--- src/rtl/alu_arb_sched.sv ---
// alu_arb_sched: 4-requester round-robin arbiter in front of a small
// mul/add/div/sub unit. One operation in flight at a time:
// IDLE (grant + capture) -> EXEC (1 or DIV_LAT cycles) -> RESP (result pulse).
//
// Handshake: gnt is a one-cycle pulse, asserted combinationally in IDLE for the
// round-robin winner; the winner's operands are captured at that same edge, so
// the requester may drop req on the following cycle. res_valid is a one-cycle
// pulse in RESP; res_id/res_data/res_divz are qualified by it and hold their
// value otherwise. There is no back-pressure on the result.
module alu_arb_sched #(
   parameter int DIV_LAT = 4
) (
   input  logic        clk,
   input  logic        rst,
   input  logic [3:0]  req,
   input  logic [7:0]  req_op,
   input  logic [15:0] req_a,
   input  logic [15:0] req_b,
   output logic [3:0]  gnt,
   output logic        res_valid,
   output logic [1:0]  res_id,
   output logic [7:0]  res_data,
   output logic        res_divz,
   output logic        busy
);

   typedef enum logic [1:0] {
      IDLE = 2'd0,
      EXEC = 2'd1,
      RESP = 2'd2
   } state_t;

   localparam logic [1:0] OP_MUL = 2'b00;
   localparam logic [1:0] OP_ADD = 2'b01;
   localparam logic [1:0] OP_DIV = 2'b10;
   localparam logic [1:0] OP_SUB = 2'b11;

   state_t      state;
   state_t      state_next;
   logic [1:0]  last_winner;
   logic [1:0]  win;
   logic        found;
   logic [1:0]  idx;
   logic [1:0]  op_q;
   logic [1:0]  id_q;
   logic [3:0]  cnt;
   logic [1:0]  sel_op;
   logic [3:0]  sel_a;
   logic [3:0]  sel_b;

   // Per-unit operand registers: only the selected unit ever sees non-zero data.
   logic [3:0]  mul_a, mul_b;
   logic [3:0]  add_a, add_b;
   logic [3:0]  sub_a, sub_b;
   logic [3:0]  div_a, div_b;

   logic [7:0]  mul_res, add_res, sub_res, div_res;
   logic [7:0]  result;
   logic        result_divz;

   assign busy = (state != IDLE);

   // Round-robin search starting one past the last winner; gnt only in IDLE.
   always_comb begin
      win   = 2'd0;
      found = 1'b0;
      idx   = 2'd0;
      for (int i = 0; i < 4; i++) begin
         idx = last_winner + 2'(i) + 2'd1;
         if (!found && req[idx]) begin
            found = 1'b1;
            win   = idx;
         end
      end
      gnt = (state == IDLE && found && !rst) ? (4'b0001 << win) : 4'b0000;
   end

   assign sel_op = req_op[{win, 1'b0} +: 2];
   assign sel_a  = req_a[{win, 2'b00} +: 4];
   assign sel_b  = req_b[{win, 2'b00} +: 4];

   // Next-state: divide stays in EXEC for DIV_LAT cycles, everything else one.
   always_comb begin
      state_next = state;
      case (state)
         IDLE: if (gnt != 4'b0000) state_next = EXEC;
         EXEC: if (op_q != OP_DIV || cnt == 4'(DIV_LAT - 1)) state_next = RESP;
         RESP: state_next = IDLE;
         default: state_next = IDLE;
      endcase
   end

   // Functional units and result select, driven from the isolated operands.
   always_comb begin
      mul_res     = {4'b0, mul_a} * {4'b0, mul_b};
      add_res     = {3'b0, {1'b0, add_a} + {1'b0, add_b}};
      sub_res     = {4'b0, sub_a} - {4'b0, sub_b};
      div_res     = (div_b == 4'd0) ? 8'hFF : {4'b0, div_a / div_b};
      result      = mul_res;
      result_divz = 1'b0;
      case (op_q)
         OP_MUL: result = mul_res;
         OP_ADD: result = add_res;
         OP_SUB: result = sub_res;
         OP_DIV: begin
            result      = div_res;
            result_divz = (div_b == 4'd0);
         end
         default: result = mul_res;
      endcase
   end

   // State register.
   always_ff @(posedge clk) begin
      if (rst) state <= IDLE;
      else     state <= state_next;
   end

   // Capture on grant, count EXEC cycles, register the result into RESP.
   always_ff @(posedge clk) begin
      if (rst) begin
         last_winner <= 2'd3;
         op_q        <= 2'd0;
         id_q        <= 2'd0;
         cnt         <= 4'd0;
         mul_a <= 4'd0; mul_b <= 4'd0;
         add_a <= 4'd0; add_b <= 4'd0;
         sub_a <= 4'd0; sub_b <= 4'd0;
         div_a <= 4'd0; div_b <= 4'd0;
         res_valid   <= 1'b0;
         res_id      <= 2'd0;
         res_data    <= 8'd0;
         res_divz    <= 1'b0;
      end else begin
         res_valid <= 1'b0;
         case (state)
            IDLE: begin
               if (gnt != 4'b0000) begin
                  last_winner <= win;
                  id_q        <= win;
                  op_q        <= sel_op;
                  cnt         <= 4'd0;
                  mul_a <= (sel_op == OP_MUL) ? sel_a : 4'd0;
                  mul_b <= (sel_op == OP_MUL) ? sel_b : 4'd0;
                  add_a <= (sel_op == OP_ADD) ? sel_a : 4'd0;
                  add_b <= (sel_op == OP_ADD) ? sel_b : 4'd0;
                  sub_a <= (sel_op == OP_SUB) ? sel_a : 4'd0;
                  sub_b <= (sel_op == OP_SUB) ? sel_b : 4'd0;
                  div_a <= (sel_op == OP_DIV) ? sel_a : 4'd0;
                  div_b <= (sel_op == OP_DIV) ? sel_b : 4'd0;
               end
            end
            EXEC: begin
               cnt <= cnt + 4'd1;
               if (state_next == RESP) begin
                  res_valid <= 1'b1;
                  res_id    <= id_q;
                  res_data  <= result;
                  res_divz  <= result_divz;
               end
            end
            RESP: begin
               mul_a <= 4'd0; mul_b <= 4'd0;
               add_a <= 4'd0; add_b <= 4'd0;
               sub_a <= 4'd0; sub_b <= 4'd0;
               div_a <= 4'd0; div_b <= 4'd0;
            end
            default: ;
         endcase
      end
   end

endmodule

--- config.mk ---
export PLATFORM = asap7
export DESIGN_NAME = alu_arb_sched
export DESIGN_NICKNAME = d
export VERILOG_FILES = /design/src/rtl/alu_arb_sched.sv
export SDC_FILE = /design/constraint.sdc
export NUM_CORES = 1
export LEC_CHECK = 0
export BUFFER_PORTS_ARGS = -buffer_cell BUFx3_ASAP7_75t_R
export CAP_MARGIN = 5
export CELL_PAD_IN_SITES_DETAIL_PLACEMENT = 0
export CELL_PAD_IN_SITES_GLOBAL_PLACEMENT = 1
export CORE_MARGIN = 1.2
export CORE_UTILIZATION = 50
export CORNER = TC
export DETAILED_ROUTE_END_ITERATION = 12
export GPL_ROUTABILITY_DRIVEN = 0
export PLACE_DENSITY = 0.87
export SETUP_SLACK_MARGIN = 40.0
export SLEW_MARGIN = 20
export SYNTH_ARGS = -nofsm -noshare
export SYNTH_HDL_FRONTEND = slang
export SYNTH_SLANG_ARGS = --single-unit
--- constraint.sdc ---
# times in ps, capacitances in fF
create_clock -name clk -period 775 [get_ports clk]
set_input_delay 193.75 -clock clk [delete_from_list [all_inputs] [get_ports clk]]
set_output_delay 193.75 -clock clk [all_outputs]
set_load 1 [all_outputs]
## After elaboration in Yosys (flattened, before gate mapping)

Index checks and enable logic that the tools add are counted.

| cells by class | value |
|---|---|
| multiply operators | 1 |
| muxes and demuxes | 50 |
| $lt $le $gt $ge | 4 |
| divide/modulo/power cells | 1 |
| bitwise operators | 1 |
| equal/unequal tests | 12 |
| shift operators | 4 |
| add/subtract/negate cells | 9 |
| reduce and logical (&&, ||, !) cells | 23 |

Operator list:

| kind | number |
|---|---|
| $mux 4 | 18 |
| $pmux 4 s2 | 9 |
| $pmux 8 s4 | 1 |
| $shiftx 16x5->4 | 2 |
| $eq 2x2->1 const B | 6 |
| $lt 2x3->1 const B | 4 |
| $mux 2 | 6 |
| $mux 1 | 10 |
| $add 2x1->2 const B | 4 |
| $bmux 1 s2 | 4 |
| $mul 4x4->8 | 1 |
| $mux 8 | 1 |
| $reduce_and 2->1 | 4 |
| $shiftx 8x4->2 | 1 |
| $eq 2x1->1 const B | 3 |
| $logic_not 2->1 | 3 |
| $reduce_bool 2->1 | 3 |
| $add 4x4->5 | 1 |
| $logic_and 1x1->1 | 5 |
| $sub 4x4->5 | 1 |
| $add 2x2->2 const B | 2 |
| $add 4x1->4 const B | 1 |
| $div 4x4->4 | 1 |
| $eq 4x2->1 const B | 1 |
| 10 further kinds | 13 |

| word-level totals | value |
|---|---|
| output and inout port bits | 17 |
| input bits | 46 |
| register bits | 56 |

## Logic depth before layout (Yosys ltp)

Gate-level depths: netlist (run 1).

| logic depth | value |
|---|---|
| depth in word-level cells | 21 |
| gate-level depth with buffers | 14 |

## Worst setup path before layout (run 1)

Ideal clock, no wire load.

| path | value |
|---|---|
| kind | input-to-output |
| start | input port req[3] |
| end | output port gnt[0] |
| path buffers | 2 |
| required time | 581.2 ps |
| setup slack | 235.5 ps |
| data arrival time | 345.8 ps |
| stages on the path | 6 |
| path through | AND2x4 > OR3x1 > NAND2x1 > BUFx6f > BUFx3 > AND3x1 |

| on the way | value |
|---|---|
| word-level cells in the longest chain between the ends | 15 |

RTL lines:

| element | RTL line | RTL |
|---|---|---|
| from (decl) | 15 | `input logic [3:0] req,` |
| $bmux 1 s2 | 70 | `if (!found && req[idx]) begin` |
| $mux 1 (not written as such) | 70 |  |
| $mux 1 | 70 |  |
| $logic_not 1->1 | 70 |  |
| $logic_and 1x1->1 | 70 |  |
| $mux 1 | 70 |  |
| $logic_not 1->1 | 70 |  |
| $logic_and 1x1->1 | 70 |  |
| $mux 1 | 70 |  |
| $logic_not 1->1 | 70 |  |
| $logic_and 1x1->1 | 70 |  |
| $mux 1 | 70 |  |
| $logic_and 1x1->1 (2 in series) | 75 | `gnt = (state == IDLE && found && !rst) ? (4'b0001 << win) : 4'b0000;` |
| $mux 4 * | 75 |  |
| to (decl) | 19 | `output logic [3:0] gnt,` |

Every way passes the cells marked *; elsewhere a longest branch is shown, timed or not. The select of a mux whose other input is x is not followed.

## Worst setup path in the final report (run 1)

| path | value |
|---|---|
| start | input port req[0] |
| end | output port gnt[1] |

Same word-level chain as after synthesis.

==> impl_metrics.ini, run 1 <==
[yosys]
synth_fp_nets = 539
ys_ff_latch = 56
seq_area_frac_synth_pct = 27.10
syn_inst = 484
ys_types = 39
syn_area_per_cell_um2 = 0.1245
ys_async_sr_fraction_pct = 0
synth_area_leaders = DFFHQNx1, OA211x2, AND2x2
yosysTopAreaCell = DFFHQNx1
yosysTopAreaCellShare_pct = 27.10
synth_area_um2 = 60.26
synthFlopType = DFFHQNx1
yosys_warnings = 1

[worst_setup_path]
critPathSlowestCell = OAI21x1
ff2ff_path_depth = 13
startpoint_type = input port
cp.depth = 6
crit_fanout = 13
path_cells = BUFx3, INVx1, AOI211x1, OAI21x1, AND3x1, BUFx3
cp.arrival_ps = 416
setup.worst_path.class = in2out
crit_required_ps = 581
cp_common_cell = BUFx3
crit_path_end_kind = primary output
critPathTopFamily = compound AO/OA/AOI/OAI gates
path_buf_inv = 3
slowest_delay_ps = 74

[place]
hpwl_um = 971.3
io_buffers = 62

[die]
io_pins = 63
initial_utilization_pct = 51.15
die_w_um = 13.38
placementRows = 40
coreArea_um2 = 117.8
die_area_um2 = 179.0
die-height_um = 13.38

[job]
maxCapViolations = 0

[clock_network]
cts_resized = 0
hold_buffers = 0
clock_path_buffers = 2
clockRootBuffer = BUFx4
postCtsSetupRepairBufs = 0
clk_pin_slew_ps = 33
numCtsBuffers = 5
h-tree-depth = 2
cts_sinks = 56
clk_latency_ps = 64
cts_tree = done

[grt]
grt_overflow = 0
grt_usage_pct = 8.430
grt_pass1_vias = 4206
grt_max_degree = 33
grt_pass1_wl_mm = 1.997

[routing]
drtPass1Iterations = 4
drc = 0
wl_per_cell_um = 2.077
drt_iter0_drc = 210
ant_nets = 0
drt_wl_total_mm = 1.244
vias = 4567
viasPerCell = 7.624

[timing]
whs_ps = 57.56
slew_viol_final = 0
hold_viol_final = 0
relSlewSlack_pct = 44.56
skew_ps = 6.561
finalCriticalPeriod_ps = 610.0
setup_viol = 0
rsz0062_at_grt = false
tightest_slew_ps = 177.4
period_share_pct = 78.71
setup-tns-final_ps = 0
fmax_ghz = 1.639

[cells_and_area]
n_fill_cell = 642
area.growth.synth_to_final_pct = 9.049
drive_gt1_share_pct = 42.00
diodes = 0
nets = 573

[power]
power_density_nw_per_um2 = 4005
ir_drop_mv = 2.520
p_leak_nw = 58.97

[worst_hold_path]
worstHoldPathCells = 1
hp-class = reg2reg

[status]
status = complete, no violations
[cells in the mapped netlist (all sizes together) (2+ instances only)]
cell    count
AND2       33
AND3       21
AND4       20
AO21       25
AO221      14
AO32       33
AOI21       9
AOI211     10
BUF        35
DFFHQN     56
FA          9
INV        62
MAJ         5
NAND2      24
NOR2       17
OA21       15
OA211      28
OA31        8
OAI21       2
OR2        18
OR3        11
OR4         4
XNOR2      12
XOR2        5
[metrics by stage]
step                      std cells  total power [W]  cell area, um2  setup slack (ps)  utilization, %
after floorplan                 484        0.0002059           60.26             235.5               -
final                           599        0.0002632           65.71             165.0           55.78
after global placement          591        0.0002190           64.82             177.8           55.02
after global routing            599        0.0002723           65.71             152.2           55.78
after CTS                       599        0.0002636           65.71             167.4           55.78
after detailed placement        591        0.0002200           64.82             167.8           55.02
[where the power goes]
group	switching (W)	leakage, nW	total, W	internal, W
combinational	0.0000543	45.5	0.000106	0.0000513
clock	0.0000318	1.11	0.0000468	0.0000150
sequential	0.0000112	12.4	0.000111	0.0000996
[layout by cell type (no fill, tap or decap), types with 20 or more instances in the layout]
| cell type | count |
|---|---|
| BUFx3 | 62 |
| INVx1 | 60 |
| DFFHQNx1 | 56 |
| AND2x2 | 31 |
| OA211x2 | 28 |
| AO21x1 | 25 |
| NAND2x1 | 23 |
| AND3x1 | 21 |
| AND4x1 | 20 |
[flip-flops by register name, indices dropped and copies added, names as in the netlist]
| register | flops |
|---|---|
| res_data | 8 |
| add_a | 4 |
| add_b | 4 |
| cnt | 4 |
| div_a | 4 |
| div_b | 4 |
| mul_a | 4 |
| mul_b | 4 |
| sub_a | 4 |
| sub_b | 4 |
| id_q | 2 |
| last_winner | 2 |
| op_q | 2 |
| res_id | 2 |
| state | 2 |
| res_divz | 1 |
| res_valid | 1 |
[kinds of logic after synthesis]
group,Yosys count,synth area share (%)
adder cells (fa/ha/maj),14,4.137
flip-flops,56,27.10
XOR/XNOR,17,4.525
buffers and inverters,97,9.848
AND/OR/NAND/NOR,151,23.08
AO/OA/AOI/OAI,149,31.31
[metal layers]
layer / vias up / global-route usage, % / wire length [um]
M1: 1793 / - / -
M2: 2457 / 19.77 / 492
M3: 286 / 16.57 / 594
M4: 29 / 2.562 / 124
M5: 2 / 2.114 / 32
M6: 0 / 0 / 0
M7: - / 0 / 0
[layout make-up]
cell class	count	area [um2]	area share, %
inverters	62	2.741	4.171
repair buffers	62	5.424	8.254
clock buffers	5	0.5103	0.7766
multi-input cells	331	38.00	57.82
well taps	80	2.333	3.550
flip-flops and latches	56	16.33	24.85
clock inverters	3	0.3791	0.5769
[path summary, 6_finish.rpt]
path	slack [ps]	endpoint	startpoint
worst max-delay path	165	gnt[1]	req[0]
worst min-delay path	58	res_data[5]	res_data[5]
worst max register to register	263	res_data[7]	mul_a[2]
worst min register to register	58	res_data[5]	res_data[5]
No activity file was read; power rests on OpenSTA's default activity.
==> inputs of run 2 (changes only) <==
CORE_UTILIZATION = 42   (was 50)
PLACE_DENSITY = 0.78   (was 0.87)
clock period = 495 ps   (was 775 ps; I/O delays follow)
==> run 2 against run 1 <==
  * Critical path depth up 6
  * Worst hold slack worse by 0.15 ps
  * Clock skew is 0.87 ps lower
  * Non-clock buffer count up 17
  * Largest cell class unchanged
  * Critical endpoint is now res_data[7]
==> impl_metrics.ini, run 2 (synthesis gave the netlist of run 1 again) <==
[cells_and_area]
utilization_pct = 48.93
diodes = 0
n_fill_cell = 729
largest_reg_flops = 8
largest-register = res_data
area.growth.synth_to_final_pct = 12.51
layout_common_cells = BUFx3, INVx1, DFFHQNx1
layout_commonest_cell = BUFx3
final_cell_area_um2 = 67.80
nets = 590
drive_gt1_share_pct = 44.03

[die]
coreArea_um2 = 138.6
io_pins = 63
placementRows = 43
die-height_um = 14.38
die_w_um = 14.38
initial_utilization_pct = 43.49
die_area_um2 = 206.7

[status]
status = complete, no violations

[grt]
grt_max_degree = 33
grt_usage_pct = 7.146
grt_pass1_vias = 4134
grt_overflow = 0
grt_pass1_wl_mm = 1.991

[clock_network]
hold_buffers = 0
cts_tree = done
clk_latency_ps = 63
clock_path_buffers = 2
cts_sinks = 56
clk_pin_slew_ps = 37
h-tree-depth = 2
clockRootBuffer = BUFx4
numCtsBuffers = 5

[routing]
vias = 4487
wl_per_cell_um = 1.994
drt_iter0_drc = 141
drt_wl_total_mm = 1.240
drc = 0
ant_nets = 0
drtPass1Iterations = 4
viasPerCell = 7.214

[timing]
setup_viol = 0
skew_ps = 5.693
rsz0062_at_grt = true
setup-tns-final_ps = 0
finalCriticalPeriod_ps = 457.4
fmax_ghz = 2.186
slew_viol_final = 0
whs_ps = 57.41
hold_viol_final = 0
tightest_slew_ps = 156.0
period_share_pct = 92.40
relSlewSlack_pct = 51.23
fin_ws_ps = 37.60

[place]
placed_area_um2 = 65.96
io_buffers = 62
hpwl_um = 977
dp_slack_ps = 20.03

[worst_hold_path]
hp-class = reg2reg

[worst_setup_path]
crit_path_end_kind = register
critPathTopFamily = adder cells
critPathSlowestCell = DFFHQNx1
path_buf_inv = 2
cp.arrival_ps = 509
cp_common_cell = FAx1
path_cells = OR2x2, XOR2x2, XNOR2x2, FAx1, OR2x2, FAx1, FAx1, BUFx3, OR4x1, AO21x1, AO221x1, INVx1
crit_required_ps = 547
slowest_delay_ps = 60
crit_fanout = 3
startpoint_type = register
setup.worst_path.class = reg2reg
r2r_slack_ps = 38

[power]
ir_drop_mv = 1.864
power_density_nw_per_um2 = 6132
p_leak_nw = 61.82

[job]
maxCapViolations = 0
## run 2: cell types whose count changed in the layout (fill, tap and decap cells not counted), sizes merged
cell,delta
BUF,+17
CKINVDC,+2
INV,-2
## run 2: cell type report
cell class	count	area [um2]	share of cell area, %
Clock buffer	5	0.5103	0.7527
Sequential cell	56	16.34	24.11
Timing Repair Buffer	79	6.911	10.19
Multi-Input combinational cell	331	38.00	56.04
Inverter	62	2.741	4.043
Clock inverter	3	0.7873	1.161
Tap cell	86	2.508	3.699
## run 2: routing by layer
layer	global-route usage, %	wire length [um]	part of all wire, %
M2	17.40	515	42
M3	13.47	585	47
M4	2.037	104	8.4
M5	1.948	35	2.8
M6	0	0	0
M7	0	0	0
## run 2: stage by stage
| stage | cells | power [W] |
|---|---|---|
| 2_1_floorplan | 484 | 0.0003224 |
| 3_3_place_gp | 608 | 0.0003470 |
| 3_5_place_dp | 608 | 0.0003481 |
| 4_1_cts | 619 | 0.0004169 |
| 5_1_grt | 622 | 0.0004311 |
| 6_report | 622 | 0.0004157 |
## run 2: path summary, 6_finish.rpt
path,to,cells past startpoint,start
max,res_data[7],12,mul_a[2]
min,res_data[5],1,res_data[5]
max reg2reg,res_data[7],12,mul_a[2]
min reg2reg,res_data[5],1,res_data[5]
## run 2: where the power goes
group	total (W)	internal [W]	leakage (nW)	switching, W
registers	0.000170	0.000156	12.5	0.0000144
clock network	0.0000731	0.0000235	1.07	0.0000496
logic	0.000172	0.0000842	48.3	0.0000879
total	0.000416	0.000264	61.8	0.000152
## run 2: repair_timing
action | in CTS | in global routing
resized for setup | 1 | 0
hold endpoints to repair | 0 | 0
setup buffers | 3 | 3
setup endpoints to repair | 3 | 3
pin swaps | 2 | 2
==> inputs of run 3 (changes only) <==
CORE_UTILIZATION = 40   (was 42)
PLACE_DENSITY = 0.75   (was 0.78)
==> run 3 against run 2 <==
  * Clock power about the same
  * Highest routed layer unchanged
  * Register-to-register slack got worse by 9 ps
  * Via count increased by 1.4%
  * Die area increased by 4.1%
  * Global-route usage about the same
  * Worst hold slack about the same
==> impl_metrics.ini, run 3 (synthesis gave the netlist of run 1 again) <==
[die]
placementRows = 44
io_pins = 63
die-height_um = 14.67
die_area_um2 = 215.3
initial_utilization_pct = 41.56
die_w_um = 14.67
coreArea_um2 = 145.0

[grt]
grt_pass1_wl_mm = 2.009
grt_usage_pct = 7.136
grt_pass1_vias = 4242
grt_max_degree = 33
grt_overflow = 0

[power]
p_leak_nw = 62.60
power_density_nw_per_um2 = 6146
combinationalPowerShare_pct = 41.5
seqPwrFrac_pct = 40.9
ir_drop_mv = 1.905
power.net_switching_w = 0.0001523
clkPwrFrac_pct = 17.5
power_switching_share_pct = 36.56
p_int_w = 0.0002643
p_total_w = 0.0004167

[routing]
vias = 4548
drt_wl_total_mm = 1.263
wl_per_cell_um = 2.011
drtPass1Iterations = 4
drt_iter0_drc = 132
ant_nets = 0
drc = 0
viasPerCell = 7.242

[worst_setup_path]
critPathSlowestCell = DFFHQNx1
crit_fanout = 4
slowest_delay_ps = 64
crit_required_ps = 547
startpoint_type = register
crit_path_end_kind = register
path_cells = OR2x2, XOR2x2, XNOR2x2, FAx1, OR2x2, FAx1, FAx1, OA21x2, AO21x1, AO21x1, AO21x1, AO221x1, INVx1
path_buf_inv = 1
r2r_slack_ps = 29
critPathTopFamily = adder cells
setup.worst_path.class = reg2reg
cp.arrival_ps = 519

[clock_network]
clockRootBuffer = BUFx4
numCtsBuffers = 5
h-tree-depth = 2
clock_path_buffers = 2
cts_sinks = 56
cts_tree = done
clk_pin_slew_ps = 36
clk_latency_ps = 63

[timing]
fmax_ghz = 2.144
slew_viol_final = 0
finalCriticalPeriod_ps = 466.4
hold_viol_final = 0
tightest_slew_ps = 147.9
skew_ps = 5.597
setup-tns-final_ps = 0
relSlewSlack_pct = 53.78
fin_ws_ps = 28.62
rsz0062_at_grt = true
period_share_pct = 94.22
setup_viol = 0

[place]
dp_slack_ps = 18.64
placed_area_um2 = 65.93
hpwl_um = 991.8
io_buffers = 62

[cells_and_area]
nets = 594
diodes = 0
final_cell_area_um2 = 67.80
drive_gt1_share_pct = 44.44
n_fill_cell = 766
largest_reg_flops = 8
layout_commonest_cell = BUFx3
area.growth.synth_to_final_pct = 12.51
layout_common_cells = BUFx3, INVx1, DFFHQNx1
largest-register = res_data

[status]
status = complete, no violations

[worst_hold_path]
hp-class = reg2reg

[job]
maxCapViolations = 0
## run 3: cell count changes in the layout (fill, tap and decap cells not counted)
cell / previous run / this run
BUFx3: 79 / 83
CKINVDCx5p33: 1 / 0
CKINVDCx6p67: 1 / 0
INVx6: 1 / 2
INVx8: 0 / 1
## run 3: power groups by stage
stage / clock network, W / logic (W) / registers, W
final: 0.0000731 / 0.000173 / 0.000171
after global routing: 0.0000785 / 0.000182 / 0.000172
after CTS: 0.0000740 / 0.000171 / 0.000172
after detailed placement: 0 / 0.000170 / 0.000178
after global placement: 0 / 0.000169 / 0.000178
after floorplan: 0 / 0.000151 / 0.000172
## run 3: final timing paths
| kind | from | end | cells after the start |
|---|---|---|---|
| min | res_data[5] | res_data[5] | 1 |
| min reg2reg | res_data[5] | res_data[5] | 1 |
| max reg2reg | mul_a[2] | res_data[7] | 13 |
| max | mul_a[2] | res_data[7] | 13 |
## run 3: what timing repair did
item	CTS	global route
setup buffers	3	8
endpoints found under the setup margin	5	4
pin swaps	2	11
resized for setup	1	0
gates cloned	0	0
hold buffers	0	0
## run 3: layout make-up
| type | instances | area [um2] | area share (%) |
|---|---|---|---|
| clock inverters | 3 | 0.3791 | 0.5591 |
| clock buffers | 5 | 0.5103 | 0.7527 |
| repair buffers | 83 | 7.261 | 10.71 |
| flip-flops and latches | 56 | 16.34 | 24.11 |
| inverters | 62 | 2.741 | 4.043 |
| well taps | 88 | 2.566 | 3.785 |
| multi-input cells | 331 | 38.00 | 56.04 |
## run 3: stage by stage
step,util (%),instances,hold slack [ps]
after global placement,45.47,609,58.53
after detailed placement,45.47,609,58.12
after CTS,46.28,620,57.82
final,46.76,628,57.40
after global routing,46.76,628,58.96
after floorplan,-,484,56.30
## run 3: layer usage
| metal | GRT usage [%] | wire length (um) |
|---|---|---|
| M2 | 16.77 | 527 |
| M3 | 13.91 | 605 |
| M4 | 2.076 | 96 |
| M5 | 1.838 | 33 |
| M6 | 0 | 0 |
| M7 | 0 | 0 |
